<file path="config.mk">
export PLATFORM = ihp-sg13g2
export DESIGN_NAME = mmu_tile_sched
export DESIGN_NICKNAME = d
export VERILOG_FILES = /design/src/rtl/mmu_sched_pkg.sv /design/src/rtl/mmu_tile_idx_cnt.sv /design/src/rtl/mmu_tile_sched.sv
export SDC_FILE = /design/constraint.sdc
export NUM_CORES = 1
export LEC_CHECK = 0
export BUFFER_PORTS_ARGS = -buffer_cell sg13g2_buf_1
export CAP_MARGIN = 20
export CORE_ASPECT_RATIO = 1.5
export CORE_UTILIZATION = 40
export CTS_BUF_LIST = sg13g2_buf_4 sg13g2_buf_8
export DETAILED_ROUTE_END_ITERATION = 6
export SETUP_SLACK_MARGIN = 0.2
export SYNTH_ARGS = -nofsm -noshare
export SYNTH_HDL_FRONTEND = slang
export SYNTH_SLANG_ARGS = --single-unit
export TNS_END_PERCENT = 30
</file>
<file path="constraint.sdc">
create_clock -name clk -period 3 [get_ports clk]
set_clock_uncertainty 0.15 [all_clocks]
set_input_delay 0.15 -clock clk [delete_from_list [all_inputs] [get_ports clk]]
set_output_delay 0.15 -clock clk [all_outputs]
set_load 0.005 [all_outputs]
</file>
<file path="src/rtl/mmu_sched_pkg.sv">
// Shared types and constants for the tiled mmu scheduler.
package mmu_sched_pkg;

  localparam int TILE_CNT_W  = 8;
  localparam int MMU_MIN_GAP = 2;

  typedef logic [TILE_CNT_W-1:0] tile_idx_t;

  typedef enum logic [2:0] {
    IDLE,
    LOAD,
    COMPUTE,
    GAP,
    WB,
    ADV,
    DONE
  } sched_state_t;

  // The mmu needs at least MMU_MIN_GAP idle cycles between enable windows.
  function automatic int gap_len(input int requested);
    return (requested < MMU_MIN_GAP) ? MMU_MIN_GAP : requested;
  endfunction

endpackage

</file>
<file path="src/rtl/mmu_tile_idx_cnt.sv">
// Nested tile index counters: level 0 = k (innermost), 1 = n, 2 = m (outermost).
module mmu_tile_idx_cnt
  import mmu_sched_pkg::*;
#(
  parameter int CNT_W = TILE_CNT_W
) (
  input  logic             clk,
  input  logic             rst_n,
  input  logic             clear,
  input  logic             advance,
  input  logic [CNT_W-1:0] k_m1,
  input  logic [CNT_W-1:0] n_m1,
  input  logic [CNT_W-1:0] m_m1,
  output logic [CNT_W-1:0] k_idx,
  output logic [CNT_W-1:0] n_idx,
  output logic [CNT_W-1:0] m_idx,
  output logic             last
);

  logic [CNT_W-1:0] lim [3];
  logic [CNT_W-1:0] idx [3];
  logic [2:0]       wrap;

  assign lim[0] = k_m1;
  assign lim[1] = n_m1;
  assign lim[2] = m_m1;

  genvar gi;
  generate
    for (gi = 0; gi < 3; gi++) begin : g_lvl
      logic             lower_wrap;
      logic [CNT_W-1:0] cnt_reg;

      // A level steps only when every faster level is wrapping this cycle.
      if (gi == 0) begin : g_first
        assign lower_wrap = 1'b1;
      end else begin : g_upper
        assign lower_wrap = &wrap[gi-1:0];
      end

      assign wrap[gi] = (cnt_reg == lim[gi]);
      assign idx[gi]  = cnt_reg;

      always_ff @(posedge clk or negedge rst_n) begin
        if (!rst_n) begin
          cnt_reg <= '0;
        end else if (clear) begin
          cnt_reg <= '0;
        end else if (advance && lower_wrap) begin
          cnt_reg <= wrap[gi] ? '0 : cnt_reg + CNT_W'(1);
        end
      end
    end
  endgenerate

  assign k_idx = idx[0];
  assign n_idx = idx[1];
  assign m_idx = idx[2];
  assign last  = &wrap;

endmodule

</file>
<file path="src/rtl/mmu_tile_sched.sv">
// Tile scheduler sequencing load / mmu compute / writeback over an M x N x K tile grid.
// Optional watchdog on mmu_data_ready is enabled by defining MMU_SCHED_TIMEOUT_EN.
module mmu_tile_sched
  import mmu_sched_pkg::*;
#(
  parameter int CNT_W      = TILE_CNT_W,
  parameter int GAP_CYCLES = 2,
  parameter int TIMEOUT    = 64
) (
  input  logic             clk,
  input  logic             rst_n,
  input  logic             start,
  input  logic [CNT_W-1:0] cfg_m_m1,
  input  logic [CNT_W-1:0] cfg_n_m1,
  input  logic [CNT_W-1:0] cfg_k_m1,
  output logic             busy,
  output logic             done,
  output logic             load_req,
  input  logic             load_ack,
  output logic [CNT_W-1:0] m_idx,
  output logic [CNT_W-1:0] n_idx,
  output logic [CNT_W-1:0] k_idx,
  output logic             accum_clear,
  output logic             mmu_enable,
  input  logic             mmu_data_ready,
  output logic             wb_valid,
  input  logic             wb_ready,
  output logic             err
);

  localparam int GAP_LEN = gap_len(GAP_CYCLES);
  localparam int GAP_W   = $clog2(GAP_LEN + 1);

  if (TIMEOUT < 1) begin : g_bad_timeout
    $error("TIMEOUT must be at least 1");
  end

  sched_state_t     state_reg, state_next;
  logic [CNT_W-1:0] m_lim_reg, n_lim_reg, k_lim_reg;
  logic [GAP_W-1:0] gap_cnt_reg;
  logic             accum_clear_reg;
  logic             cnt_clear, cnt_advance, cnt_last;
  logic             k_last, gap_done, timeout_hit;

  mmu_tile_idx_cnt #(
    .CNT_W (CNT_W)
  ) u_idx_cnt (
    .clk     (clk),
    .rst_n   (rst_n),
    .clear   (cnt_clear),
    .advance (cnt_advance),
    .k_m1    (k_lim_reg),
    .n_m1    (n_lim_reg),
    .m_m1    (m_lim_reg),
    .k_idx   (k_idx),
    .n_idx   (n_idx),
    .m_idx   (m_idx),
    .last    (cnt_last)
  );

  assign k_last   = (k_idx == k_lim_reg);
  assign gap_done = (gap_cnt_reg == GAP_W'(GAP_LEN - 1));

`ifdef MMU_SCHED_TIMEOUT_EN
  localparam int TO_W = $clog2(TIMEOUT + 1);

  logic [TO_W-1:0] to_cnt_reg;
  logic            err_reg;

  // First COMPUTE cycle sees 0, so the abort lands TIMEOUT+1 cycles after enable rises.
  assign timeout_hit = (state_reg == COMPUTE) && !mmu_data_ready
                       && (to_cnt_reg == TO_W'(TIMEOUT));

  always_ff @(posedge clk or negedge rst_n) begin
    if (!rst_n) begin
      to_cnt_reg <= '0;
      err_reg    <= 1'b0;
    end else begin
      to_cnt_reg <= (state_reg == COMPUTE) ? to_cnt_reg + TO_W'(1) : '0;
      err_reg    <= err_reg | timeout_hit;
    end
  end

  assign err = err_reg;
`else
  assign timeout_hit = 1'b0;
  assign err         = 1'b0;
`endif

  always_ff @(posedge clk or negedge rst_n) begin
    if (!rst_n) begin
      state_reg       <= IDLE;
      m_lim_reg       <= '0;
      n_lim_reg       <= '0;
      k_lim_reg       <= '0;
      gap_cnt_reg     <= '0;
      accum_clear_reg <= 1'b1;
    end else begin
      state_reg   <= state_next;
      gap_cnt_reg <= (state_reg == GAP) ? gap_cnt_reg + GAP_W'(1) : '0;
      if (cnt_clear) begin
        m_lim_reg <= cfg_m_m1;
        n_lim_reg <= cfg_n_m1;
        k_lim_reg <= cfg_k_m1;
      end
      // Tracks the index update so it is already settled when LOAD begins.
      if (cnt_clear) begin
        accum_clear_reg <= 1'b1;
      end else if (cnt_advance) begin
        accum_clear_reg <= k_last;
      end
    end
  end

  always_comb begin
    state_next  = state_reg;
    cnt_clear   = 1'b0;
    cnt_advance = 1'b0;
    busy        = 1'b0;
    done        = 1'b0;
    load_req    = 1'b0;
    mmu_enable  = 1'b0;
    wb_valid    = 1'b0;
    unique case (state_reg)
      IDLE: begin
        if (start) begin
          cnt_clear  = 1'b1;
          state_next = LOAD;
        end
      end
      LOAD: begin
        busy     = 1'b1;
        load_req = 1'b1;
        if (load_ack) state_next = COMPUTE;
      end
      COMPUTE: begin
        busy       = 1'b1;
        mmu_enable = 1'b1;
        if (mmu_data_ready) begin
          state_next = GAP;
        end else if (timeout_hit) begin
          state_next = DONE;
        end
      end
      GAP: begin
        busy = 1'b1;
        if (gap_done) state_next = k_last ? WB : ADV;
      end
      WB: begin
        busy     = 1'b1;
        wb_valid = 1'b1;
        if (wb_ready) state_next = ADV;
      end
      ADV: begin
        busy        = 1'b1;
        cnt_advance = 1'b1;
        state_next  = cnt_last ? DONE : LOAD;
      end
      DONE: begin
        done       = 1'b1;
        state_next = IDLE;
      end
      default: state_next = IDLE;
    endcase
  end

  assign accum_clear = accum_clear_reg;

`ifndef SYNTHESIS
  a_ready_only_in_compute: assert property (
    @(posedge clk) disable iff (!rst_n) mmu_data_ready |-> (state_reg == COMPUTE)
  );
`endif

endmodule

</file>
==> results of run 1 <==
[how the worst max path moves through the flow]
stage                                     end  slack [ns]  cells past startpoint
3_3_place_gp   u_idx_cnt.m_idx[5]$_DFFE_PN0P_        1.38                      7
4_1_cts        u_idx_cnt.m_idx[5]$_DFFE_PN0P_        1.32                      7
2_1_floorplan  u_idx_cnt.m_idx[5]$_DFFE_PN0P_        1.54                     10
5_1_grt        u_idx_cnt.m_idx[7]$_DFFE_PN0P_        1.15                      7
6_report       u_idx_cnt.m_idx[5]$_DFFE_PN0P_        1.33                      7
3_5_place_dp   u_idx_cnt.m_idx[7]$_DFFE_PN0P_        1.34                      7
[cell usage after synthesis, drive strengths merged, types with 2 or more instances]
library cell / instances / area, um^2
or2: 5 / 45.4
a22oi: 4 / 43.4
a21o: 4 / 50.8
inv: 10 / 54.4
nand3b: 4 / 50.8
a21oi: 12 / 114
o21ai: 39 / 354
nand2b: 12 / 109
xnor2: 19 / 276
nand3: 7 / 63.5
nor3: 2 / 18.1
nand4: 7 / 76.2
dfrbpq: 54 / 2650
nand2: 16 / 116
xor2: 9 / 131
buf: 16 / 161
nor2b: 7 / 63.5
and4: 2 / 29.0
nor2: 15 / 112
and3: 2 / 25.4
and2: 6 / 54.4
nor4: 4 / 65.3
mux2: 24 / 435
[power by group through the flow]
stage	logic [uW]	registers [uW]	clock network [uW]
floorplan	436	1390	0
global placement	536	1430	0
detailed placement	549	1430	0
CTS	569	1420	275
global route	626	1440	299
finish	563	1420	265
[critical path, delay by kind of cell (launching register included)]
| family | cells | cell delay (ns) |
|---|---|---|
| AND/OR/NAND/NOR | 2 | 0.49 |
| AO/OA/AOI/OAI | 3 | 0.35 |
| buffers and inverters | 2 | 0.32 |
| flip-flops | 1 | 0.25 |
[cells by family after synthesis]
kind of cell | count (synthesis) | synth area share
XOR/XNOR | 28 | 0.0792
buffers and inverters | 26 | 0.0421
AO/OA/AOI/OAI | 60 | 0.112
flip-flops | 54 | 0.516
other | 1 | 0.00141
multiplexers | 24 | 0.0849
AND/OR/NAND/NOR | 90 | 0.164
[final cells by class]
type / count / area, um^2 / share of cell area
clock inverters: 2 / 10.9 / 0.00179
flip-flops and latches: 54 / 2650 / 0.434
clock buffers: 9 / 131 / 0.0214
repair buffers: 104 / 982 / 0.161
tie cells: 1 / 7.26 / 0.00119
multi-input cells: 202 / 2260 / 0.371
inverters: 10 / 54.4 / 0.00894
[routing by layer]
metal	wire [um]	vias up
Metal4	156	0
Metal1	-	1212
Metal2	5950	965
Metal3	3500	35
Metal5	0	-
[stage by stage]
step / total power, uW / std cells / cell area (um^2) / util
2_1_floorplan: 1820 / 283 / 5130 / -
3_3_place_gp: 1960 / 346 / 5540 / 0.442
3_5_place_dp: 1980 / 346 / 5540 / 0.442
4_1_cts: 2260 / 382 / 6090 / 0.486
5_1_grt: 2370 / 382 / 6090 / 0.486
6_report: 2240 / 382 / 6090 / 0.486
[repair_timing]
action,CTS,global route
setup endpoints to repair,0,0
hold buffers,25,0
hold endpoints to repair,25,0
==> Implementation_results.wiki, run 1 <==
{| class="wikitable"
! Metric !! Value
|-
| Result of the run || finished clean
|-
| Critical path arrival || about 1.6 ns
|-
| End of the worst register-to-register path || u_idx_cnt.m_idx[5]$_DFFE_PN0P_
|-
| Number of gates resized after cts || 0
|-
| Layer with the highest usage after global routing || Metal2
|-
| Startpoint of the worst register-to-register path || state_reg[1]$_DFFE_PN0P_
|-
| Maximum VDD drop || 1.99 mV
|-
| Effective utilization at floorplan || 0.409
|-
| Count of yosys warnings during synthesis || 1
|-
| Highest cell delay on the worst timing path || 0.33 ns
|-
| Core box area || approximately 0.013 mm^2
|-
| Period Utilization, post-route || 0.556
|-
| Slowest-stage cell, CP || sg13g2_nand3_1
|-
| Tap cell count || 0
|-
| Number of routed nets with antenna violations || 0
|-
| Height of the chip || around 170 um
|-
| Die X || about 130 um
|-
| Total nets after synthesis || approximately 310
|-
| Number of max-fanout violations in the final report || 0
|-
| Aggregate routed wire length || 9.61 mm
|-
| Post-placement setup slack || between 1 and 1.5 ns
|-
| Type of the worst min-delay path || in2reg
|-
| FF+latch count, synth || 54
|-
| Required time at the endpoint of the critical path || 2.97 ns
|-
| Startpoint of the tightest hold check path || mmu_data_ready
|-
| Reg2reg setup slack || 1.33 ns
|-
| Top FF cell, synth || sg13g2_dfrbpq_1
|-
| Final Wtd Congestion || around 0.49
|-
| Power share of the combinational group || 0.251
|-
| DR vias || approximately 2.2k
|-
| Count of pins on the block boundary || 61
|-
| Worst hold margin || between 0.02 and 0.03 ns
|-
| Post-Syn Instances || 283
|-
| Number of search-and-repair iterations in the first detailed-routing pass || 4
|-
| Least-Margin Pin Slew || 0.370 ns
|-
| Sw frac || 0.241
|-
| Max-capacitance violation count || 0
|-
| Min-Delay Endpoint || state_reg[0]$_DFFE_PN0P_
|-
| Avg Inst Size Synth || between 15 and 20 um^2
|-
| Via density || between 5 and 6
|-
| Pwr per Cell Area || approximately 370 mW/mm^2
|-
| Worst setup path startpoint || state_reg[1]$_DFFE_PN0P_
|-
| Fin Setup TNS || 0 ns
|-
| Maximum number of pins on one net before global-route repair || 9
|-
| Ant diodes || 0
|-
| Number of setup buffers added after CTS || 0
|-
| NumNets Final || around 410
|-
| Net switching component of the power || ~540 uW
|-
| Number of filler instances in the final layout || between 700 and 800
|-
| Aggregate global-route resource usage || 0.0614
|-
| HPWL reported at the end of detailed placement || 7.54 mm
|-
| Cts bufs inserted || 9
|-
| Share of final-layout standard cells stronger than drive strength 1 || 0.0366
|-
| Final period demand of the worst path || between 1.5 and 2 ns
|-
| Pleak || 0.430 uW
|-
| Total number of clock tree sinks || 54
|-
| Depth of the worst hold-timing path || 4
|-
| Metal4 routing resource usage after global routing || 0
|-
| Post-Syn Area || between 0.005 and 0.006 mm^2
|-
| Wire length of the first global-routing pass || between 10 and 15 mm
|-
| Root buffer cell || sg13g2_buf_4
|-
| Insertion delay to the later sink of the worst-skew pair || approximately 0.24 ns
|-
| Critical path capture point type || flop
|-
| Slew Viols, Final || 0
|-
| H-Tree Depth || 3
|-
| PnR worst setup slack || approximately 1.3 ns
|-
| Max Buffers Root-to-Sink || 2
|-
| Clock group share of total power || 0.118
|-
| Global routing Metal3 resource utilization || 0.0781
|-
| Clock transition at path regs || 0.05 ns
|-
| Final setup viols || 0
|-
| Critical-path maximum fanout || 8
|-
| Sequential element share of the synthesized area || 0.516
|-
| RSZ-0062 raised after global routing || false
|-
| Library cells used by synthesis || 33
|-
| Internal Power || approximately 1700 uW
|-
| TritonCTS clock tree || done
|-
| Avg WL per Cell || approximately 25 um
|-
| Via count of the first global-routing pass || approximately 2.2k
|-
| Cell-by-cell trace of the critical path || inv_1, nand3_1, o21ai_1, nand3b_1, buf_1, o21ai_1, o21ai_1
|-
| Area added between synthesis and finish || 18.7%
|-
| # DRC || 0
|-
| Most common library cell in the layout ignoring fill and taps || sg13g2_buf_1
|-
| Fmax || ~600 MHz
|-
| Type of the worst setup path || reg2reg
|-
| Number of cell instances on the worst register-to-register path || 7
|-
| Hold Violations, Final || 0
|-
| Port Buf Inserts || just under 60
|-
| Number of placement rows || 36
|-
| Most frequent cells in the layout || sg13g2_buf_1, sg13g2_dfrbpq_1, sg13g2_o21ai_1, sg13g2_dlygate4sd3_1, sg13g2_mux2_1
|-
| Normalized max-slew margin || 0.852
|-
| Launching element type of the critical path || flop
|-
| Most repeated library cell on the critical path || sg13g2_o21ai_1
|-
| DRC marker count from the first detailed-route iteration || 97
|-
| Share of total power in sequential cells || 0.631
|-
| GRT Metal2 Usage || 0.178
|-
| Die area || ~0.022 mm^2
|-
| Overflow left after global routing || 0
|-
| Initial antenna violation count || 0
|}
No activity file was read; power rests on OpenSTA's default activity.
==> run 2, diff against run 1 <==
==> constraint.sdc (replaced) <==
create_clock -name clk -period 1.5 [get_ports clk]
set_clock_uncertainty 0.15 [all_clocks]
set_input_delay 0.075 -clock clk [delete_from_list [all_inputs] [get_ports clk]]
set_output_delay 0.075 -clock clk [all_outputs]
set_load 0.005 [all_outputs]
==> run 2 against run 1 <==
  * Register-to-register slack worse by 1.3 ns
  * First-iteration DRC count increased by 65%
  * Worst hold slack better by 0.018 ns
  * Fmax increased by 18%
  * Global-route usage increased by 0.32 points
  * Largest cell class unchanged
==> Implementation_results.wiki, run 2 (synthesis results as in run 1) <==
{| class="wikitable"
! Metric !! Value
|-
| Via density || 5.68 (was 5.79)
|-
| Critical path arrival || 1.38 ns (was 1.64 ns)
|-
| Height of the chip || 174 um (unchanged)
|-
| DRC marker count from the first detailed-route iteration || 160 (was 97)
|-
| Type of the worst min-delay path || in2async (was in2reg)
|-
| Overall power after layout || 4700 uW (was 2240 uW)
|-
| Normalized max-slew margin || 0.904 (was 0.852)
|-
| Launching element type of the critical path || flop (unchanged)
|-
| Global routing Metal3 resource utilization || 0.0843 (was 0.0781)
|-
| Layer with the highest usage after global routing || Metal2 (unchanged)
|-
| Placed cells || 371 (was 346)
|-
| DR vias || 2401 (was 2212)
|-
| Number of routed nets with antenna violations || 0 (unchanged)
|-
| Final Wtd Congestion || 0.474 (was 0.491)
|-
| Slew Viols, Final || 0 (unchanged)
|-
| Number of search-and-repair iterations in the first detailed-routing pass || 4 (unchanged)
|-
| HPWL reported at the end of detailed placement || 7.96 mm (was 7.54 mm)
|-
| Overflow left after global routing || 0 (unchanged)
|-
| Cts bufs inserted || 9 (unchanged)
|-
| Least-Margin Pin Slew || 0.240 ns (was 0.370 ns)
|-
| Type of the worst setup path || reg2reg (unchanged)
|-
| Total number of clock tree sinks || 54 (unchanged)
|-
| Insertion delay to the later sink of the worst-skew pair || 0.24 ns (about the same)
|-
| Critical path capture point type || flop (unchanged)
|-
| Root buffer cell || sg13g2_buf_4 (unchanged)
|-
| Ant diodes || 0 (unchanged)
|-
| Number of max-fanout violations in the final report || 0 (unchanged)
|-
| Wire length of the first global-routing pass || 15.7 mm (was 15.0 mm)
|-
| GRT Metal2 Usage || 0.184 (was 0.178)
|-
| Maximum number of pins on one net before global-route repair || 9 (unchanged)
|-
| Effective utilization at floorplan || 0.409 (unchanged)
|-
| Via count of the first global-routing pass || 2360 (was 2240)
|-
| Maximum VDD drop || 4.72 mV (was 1.99 mV)
|-
| Required time at the endpoint of the critical path || 1.46 ns (was 2.97 ns)
|-
| Most frequent cells in the layout || sg13g2_buf_1, sg13g2_o21ai_1, sg13g2_dfrbpq_1, sg13g2_dlygate4sd3_1, sg13g2_mux2_1 (was sg13g2_buf_1, sg13g2_dfrbpq_1, sg13g2_o21ai_1, sg13g2_dlygate4sd3_1, sg13g2_mux2_1)
|-
| RSZ-0062 raised after global routing || true (was false)
|-
| Final period demand of the worst path || 1.42 ns (was 1.67 ns)
|-
| Number of cell instances on the worst register-to-register path || 6 (was 7)
|-
| Clock transition at path regs || 0.05 ns (about the same)
|-
| Result of the run || finished clean (unchanged)
|-
| Fmax || 704 MHz (was 599 MHz)
|-
| Die area || 0.0221 mm^2 (unchanged)
|-
| Tap cell count || 0 (unchanged)
|-
| TritonCTS clock tree || done (unchanged)
|-
| Port Buf Inserts || 59 (unchanged)
|-
| Critical-path maximum fanout || 7 (was 8)
|-
| Most common library cell in the layout ignoring fill and taps || sg13g2_buf_1 (unchanged)
|-
| Initial antenna violation count || 0 (unchanged)
|-
| Share of final-layout standard cells stronger than drive strength 1 || 0.147 (was 0.0366)
|-
| # DRC || 0 (unchanged)
|-
| Max Buffers Root-to-Sink || 2 (unchanged)
|-
| Metal4 routing resource usage after global routing || 0 (unchanged)
|-
| NumNets Final || 448 (was 412)
|-
| Aggregate global-route resource usage || 0.0646 (was 0.0614)
|-
| Final setup viols || 0 (unchanged)
|-
| Number of filler instances in the final layout || 712 (was 760)
|-
| Non-filler cells in the finished layout || 423 (was 382)
|-
| Core box area || 0.0125 mm^2 (unchanged)
|-
| Die X || 127 um (unchanged)
|-
| H-Tree Depth || 3 (unchanged)
|-
| Avg WL per Cell || 24.0 um (was 25.2 um)
|-
| Hold Violations, Final || 0 (unchanged)
|-
| Count of pins on the block boundary || 61 (unchanged)
|-
| Period Utilization, post-route || 0.947 (was 0.556)
|-
| Pwr per Cell Area || 717 mW/mm^2 (was 368 mW/mm^2)
|-
| Area added between synthesis and finish || 27.8% (was 18.7%)
|-
| Pleak || 0.412 uW (was 0.430 uW)
|-
| Max-capacitance violation count || 0 (unchanged)
|-
| Aggregate routed wire length || 10.1 mm (was 9.61 mm)
|-
| Number of placement rows || 36 (unchanged)
|}
==> run 2: layout make-up <==
type                            count  area (um^2)  share of cell area
Clock buffer                        9          131              0.0199
Clock inverter                      7         38.1             0.00581
Inverter                           10         54.4             0.00831
Multi-Input combinational cell    202         2310               0.352
Sequential cell                    54         2680               0.408
Tie cell                            1         7.26             0.00111
Timing Repair Buffer              140         1340               0.205
==> run 2: path summary, 6_finish.rpt <==
kind                                           startpoint                              to  slack [ns]
min in group clk                                    start        state_reg[0]$_DFFE_PN0P_        0.08
max reg2reg                u_idx_cnt.n_idx[3]$_DFFE_PN0P_  u_idx_cnt.m_idx[0]$_DFFE_PN0P_        0.08
max in group asynchronous                           rst_n  u_idx_cnt.k_idx[1]$_DFFE_PN0P_        0.80
min                                                 rst_n  u_idx_cnt.n_idx[2]$_DFFE_PN0P_        0.05
min reg2reg                      gap_cnt_reg[0]$_DFF_PN0_        gap_cnt_reg[0]$_DFF_PN0_        0.13
max                        u_idx_cnt.n_idx[3]$_DFFE_PN0P_  u_idx_cnt.m_idx[0]$_DFFE_PN0P_        0.08
==> run 2: metrics by stage <==
step / setup TNS, ns / instance area, um^2 / hold slack (ns) / utilization / setup slack [ns]
2_1_floorplan: 0 / 5140 / 0.0220 / - / 0.0856
3_3_place_gp: 0 / 5740 / 0.112 / 0.458 / 0.0441
3_5_place_dp: 0 / 5740 / 0.117 / 0.458 / 0.0213
4_1_cts: 0 / 6470 / 0.0578 / 0.516 / 0.120
5_1_grt: -0.0542 / 6550 / 0.0501 / 0.523 / -0.0188
6_report: 0 / 6550 / 0.0478 / 0.523 / 0.0799
==> run 2: routing by layer <==
layer,routed length (um),vias up
Metal2,6260,1073
Metal5,0,-
Metal4,173,0
Metal3,3720,37
Metal1,-,1291
==> run 2: timing repair <==
| item | in CTS | in global routing |
|---|---|---|
| setup endpoints to repair | 28 | 45 |
| setup buffers | 8 | 1 |
| hold buffers | 27 | 0 |
| hold endpoints to repair | 26 | 0 |
| pin swaps | 15 | 25 |
| resized for setup | 14 | 26 |
==> run 2: power breakdown <==
group	switching [uW]	internal [uW]
clock network	315	236
logic	625	719
registers	210	2590
==> run 2: critical path, cell delays in order (launching register included) <==
cell,delay (ns)
sg13g2_dfrbpq_2,0.20
sg13g2_xnor2_1,0.09
sg13g2_nand4_1,0.20
sg13g2_o21ai_1,0.19
sg13g2_nand3b_1,0.14
sg13g2_or2_2,0.21
sg13g2_o21ai_1,0.10
==> run 3, diff against run 2 <==
--- a/config.mk
+++ b/config.mk
@@ -11,6 +11,7 @@
 export CORE_UTILIZATION = 40
 export CTS_BUF_LIST = sg13g2_buf_4 sg13g2_buf_8
 export DETAILED_ROUTE_END_ITERATION = 6
+export REMOVE_ABC_BUFFERS = 1
 export SETUP_SLACK_MARGIN = 0.2
 export SYNTH_ARGS = -nofsm -noshare
 export SYNTH_HDL_FRONTEND = slang
==> constraint.sdc (replaced) <==
create_clock -name clk -period 1.27 [get_ports clk]
set_clock_uncertainty 0.15 [all_clocks]
set_input_delay 0.0635 -clock clk [delete_from_list [all_inputs] [get_ports clk]]
set_output_delay 0.0635 -clock clk [all_outputs]
set_load 0.005 [all_outputs]
==> run 3 against run 2 <==
  * The run now ends with negative setup slack unresolved
  * Sequential share of layout area down 2.4 points
  * Clock power up 12%
  * Worst hold slack better by 0.013 ns
  * Non-clock buffer count up 48
  * Register-to-register slack got worse by 0.23 ns
  * Die area unchanged
  * Design area grew 6.0%
  * Count of clock-buffer cells in the layout is the same
  * Wire length grew 0.83%
==> Implementation_results.wiki, run 3 (synthesis results as in run 1) <==
{| class="wikitable"
! Metric !! Value
|-
| Amount of wire on Metal4 after detailed routing || 263 um (was 173 um)
|-
| Effective utilization at floorplan || 0.409 (unchanged)
|-
| Critical-path maximum fanout || 7 (unchanged)
|-
| Ant diodes || 0 (unchanged)
|-
| Core box area || 0.0125 mm^2 (unchanged)
|-
| Result of the run || complete, but fails checks (was finished clean)
|-
| PnR worst setup slack || -0.147 ns (was 0.0799 ns)
|-
| Total number of clock tree sinks || 54 (unchanged)
|-
| Number of routed nets with antenna violations || 0 (unchanged)
|-
| Port Buf Inserts || 59 (unchanged)
|-
| Depth of the worst hold-timing path || 4
|-
| Most common library cell in the layout ignoring fill and taps || sg13g2_buf_1 (unchanged)
|-
| Overflow left after global routing || 0 (unchanged)
|-
| End of the worst register-to-register path || u_idx_cnt.m_idx[7]$_DFFE_PN0P_ (was u_idx_cnt.m_idx[0]$_DFFE_PN0P_)
|-
| Aggregate routed wire length || 10.2 mm (was 10.1 mm)
|-
| Highest cell delay on the worst timing path || 0.22 ns (was 0.21 ns)
|-
| Via density || 5.49 (was 5.68)
|-
| Startpoint of the worst register-to-register path || n_lim_reg[7]$_DFFE_PN0P_ (was u_idx_cnt.n_idx[3]$_DFFE_PN0P_)
|-
| H-Tree Depth || 3 (unchanged)
|-
| Critical path's top delay family || simple AND/OR/NAND/NOR gates (unchanged)
|-
| TritonCTS clock tree || done (unchanged)
|-
| DR vias || 2559 (was 2401)
|-
| Reg2reg setup slack || -0.15 ns (was 0.08 ns)
|-
| Final Wtd Congestion || 0.507 (was 0.474)
|-
| Aggregate global-route resource usage || 0.0649 (was 0.0646)
|-
| Launching element type of the critical path || flop (unchanged)
|-
| Most repeated library cell on the critical path || sg13g2_o21ai_1 (unchanged)
|-
| Normalized max-slew margin || 0.896 (was 0.904)
|-
| Least-Margin Pin Slew || 0.262 ns (was 0.240 ns)
|-
| DRC marker count from the first detailed-route iteration || 129 (was 160)
|-
| Initial antenna violation count || 0 (unchanged)
|-
| Slowest-stage cell, CP || sg13g2_or2_2 (unchanged)
|-
| Pleak || 0.389 uW (was 0.412 uW)
|-
| Share of final-layout standard cells stronger than drive strength 1 || 0.129 (was 0.147)
|-
| Area added between synthesis and finish || 35.4% (was 27.8%)
|-
| Type of the worst setup path || reg2reg (unchanged)
|-
| Number of placement rows || 36 (unchanged)
|-
| Pwr per Cell Area || 830 mW/mm^2 (was 717 mW/mm^2)
|-
| Net switching component of the power || 1390 uW (was 1150 uW)
|-
| Count of pins on the block boundary || 61 (unchanged)
|-
| DR top layer || Metal4 (unchanged)
|-
| Maximum VDD drop || 7.42 mV (was 4.72 mV)
|-
| Fmax || 706 MHz (was 704 MHz)
|-
| Failing checks || negative setup slack
|-
| Number of cell instances on the worst register-to-register path || 7 (was 6)
|-
| Max Buffers Root-to-Sink || 2 (unchanged)
|-
| Maximum number of pins on one net before global-route repair || 9 (unchanged)
|-
| Die area || 0.0221 mm^2 (unchanged)
|-
| Number of search-and-repair iterations in the first detailed-routing pass || 4 (unchanged)
|-
| Wire length of the first global-routing pass || 16.3 mm (was 15.7 mm)
|-
| Worst hold margin || 0.0610 ns (was 0.0478 ns)
|-
| Metal2 wire length || 6.10 mm (was 6.26 mm)
|-
| Placement Cell Area || 0.00612 mm^2 (was 0.00574 mm^2)
|-
| Critical path capture point type || flop (unchanged)
|-
| Sw frac || 0.241 (was 0.245)
|-
| Post-placement setup slack || -0.181 ns (was 0.0213 ns)
|-
| # DRC || 0 (unchanged)
|-
| Min-Delay Endpoint || state_reg[0]$_DFFE_PN0P_
|-
| Clock group share of total power || 0.107 (was 0.117)
|-
| Final setup viols || 25 (was 0)
|-
| Height of the chip || 174 um (unchanged)
|-
| Cts bufs inserted || 9 (unchanged)
|-
| Avg WL per Cell || 21.9 um (was 24.0 um)
|-
| Cell area after layout || 0.00695 mm^2 (was 0.00655 mm^2)
|-
| Overall power after layout || 5770 uW (was 4700 uW)
|-
| Worst path bufs/invs || 1 (was 0)
|-
| Internal Power || 4380 uW (was 3550 uW)
|-
| Die X || 127 um (unchanged)
|-
| Share of total power in sequential cells || 0.567 (was 0.597)
|-
| Required time at the endpoint of the critical path || 1.23 ns (was 1.46 ns)
|-
| Type of the worst min-delay path || in2reg (was in2async)
|-
| Tap cell count || 0 (unchanged)
|-
| NumNets Final || 496 (was 448)
|-
| Slew Viols, Final || 0 (unchanged)
|-
| Via count of the first global-routing pass || 2641 (was 2360)
|-
| Root buffer cell || sg13g2_buf_4 (unchanged)
|-
| Hold Violations, Final || 0 (unchanged)
|-
| Final period demand of the worst path || 1.42 ns (about the same)
|-
| RSZ-0062 raised after global routing || true (unchanged)
|-
| Most frequent cells in the layout || sg13g2_buf_1, sg13g2_dfrbpq_1, sg13g2_o21ai_1, sg13g2_dlygate4sd3_1, sg13g2_mux2_1 (was sg13g2_buf_1, sg13g2_o21ai_1, sg13g2_dfrbpq_1, sg13g2_dlygate4sd3_1, sg13g2_mux2_1)
|-
| Fin Setup TNS || -2.05 ns (was 0 ns)
|-
| Cell-by-cell trace of the critical path || xnor2_1, nand4_1, buf_2, o21ai_1, nand3b_1, or2_2, o21ai_1 (was xnor2_1, nand4_1, o21ai_1, nand3b_1, or2_2, o21ai_1)
|-
| Critical path arrival || 1.37 ns (was 1.38 ns)
|-
| HPWL reported at the end of detailed placement || 7.83 mm (was 7.96 mm)
|-
| Power share of the combinational group || 0.325 (was 0.286)
|-
| Clock transition at path regs || 0.05 ns (about the same)
|-
| Max-capacitance violation count || 0 (unchanged)
|-
| Startpoint of the tightest hold check path || start
|-
| Wire length on Metal3 || 3.87 mm (was 3.72 mm)
|-
| Insertion delay to the later sink of the worst-skew pair || 0.23 ns (was 0.24 ns)
|-
| Number of max-fanout violations in the final report || 0 (unchanged)
|-
| Period Utilization, post-route || 1.12 (was 0.947)
|}
run 3: cell types whose count changed in the layout (fill, tap and decap cells not counted), sizes merged:
cell	before	now
inv	17	12
buf	122	170
run 3: area by class of cell:
type,count,area [um^2]
timing repair buffer,188,1780
fill,717,5590
tie,1,7.26
sequential,54,2670
clock inverter,2,10.9
clock buffer,9,131
inverter,10,54.4
multi-input combinational,202,2300
run 3: per-stage QoR:
stage / cells / utilization
2_1_floorplan: 267 / -
4_1_cts: 464 / 0.548
5_1_grt: 466 / 0.554
6_report: 466 / 0.554
3_5_place_dp: 419 / 0.488
3_3_place_gp: 418 / 0.487
run 3: how the worst max path moves through the flow:
stage | from | to | slack (ns) | cells past startpoint
finish | n_lim_reg[7]$_DFFE_PN0P_ | u_idx_cnt.m_idx[7]$_DFFE_PN0P_ | -0.15 | 7
global placement | u_idx_cnt.k_idx[2]$_DFFE_PN0P_ | u_idx_cnt.m_idx[5]$_DFFE_PN0P_ | -0.14 | 7
floorplan | state_reg[1]$_DFFE_PN0P_ | u_idx_cnt.m_idx[5]$_DFFE_PN0P_ | -1.32 | 6
detailed placement | n_lim_reg[3]$_DFFE_PN0P_ | u_idx_cnt.n_idx[1]$_DFFE_PN0P_ | -0.18 | 8
CTS | u_idx_cnt.k_idx[0]$_DFFE_PN0P_ | u_idx_cnt.n_idx[0]$_DFFE_PN0P_ | -0.14 | 7
global route | n_lim_reg[7]$_DFFE_PN0P_ | u_idx_cnt.m_idx[0]$_DFFE_PN0P_ | -0.26 | 7
run 3: what timing repair did:
action	4_1_cts	5_1_grt
setup buffers	7	2
hold endpoints to repair	26	0
pin swaps	22	12
hold buffers	27	0
endpoints found under the setup margin	57	57
gates resized for setup	35	11
run 3: layer usage:
metal | global-route usage | vias to the layer above
Metal5 | 0 | -
Metal4 | 0.00144 | 0
Metal3 | 0.0879 | 41
Metal2 | 0.180 | 1134
Metal1 | - | 1384
run 3: power groups by stage:
stage | Combinational [uW] | Sequential (uW) | Clock [uW]
2_1_floorplan | 924 | 3330 | 0
6_report | 1880 | 3270 | 619
5_1_grt | 2090 | 3320 | 695
4_1_cts | 1810 | 3270 | 634
3_5_place_dp | 1630 | 3290 | 0
3_3_place_gp | 1610 | 3270 | 0
run 3: worst register-to-register path, stage delays in order (launching register included):
cell and delay [ns]:
sg13g2_dfrbpq_1 0.20, sg13g2_xnor2_1 0.10, sg13g2_nand4_1 0.13, sg13g2_buf_2 0.12
sg13g2_o21ai_1 0.12, sg13g2_nand3b_1 0.15, sg13g2_or2_2 0.22, sg13g2_o21ai_1 0.10
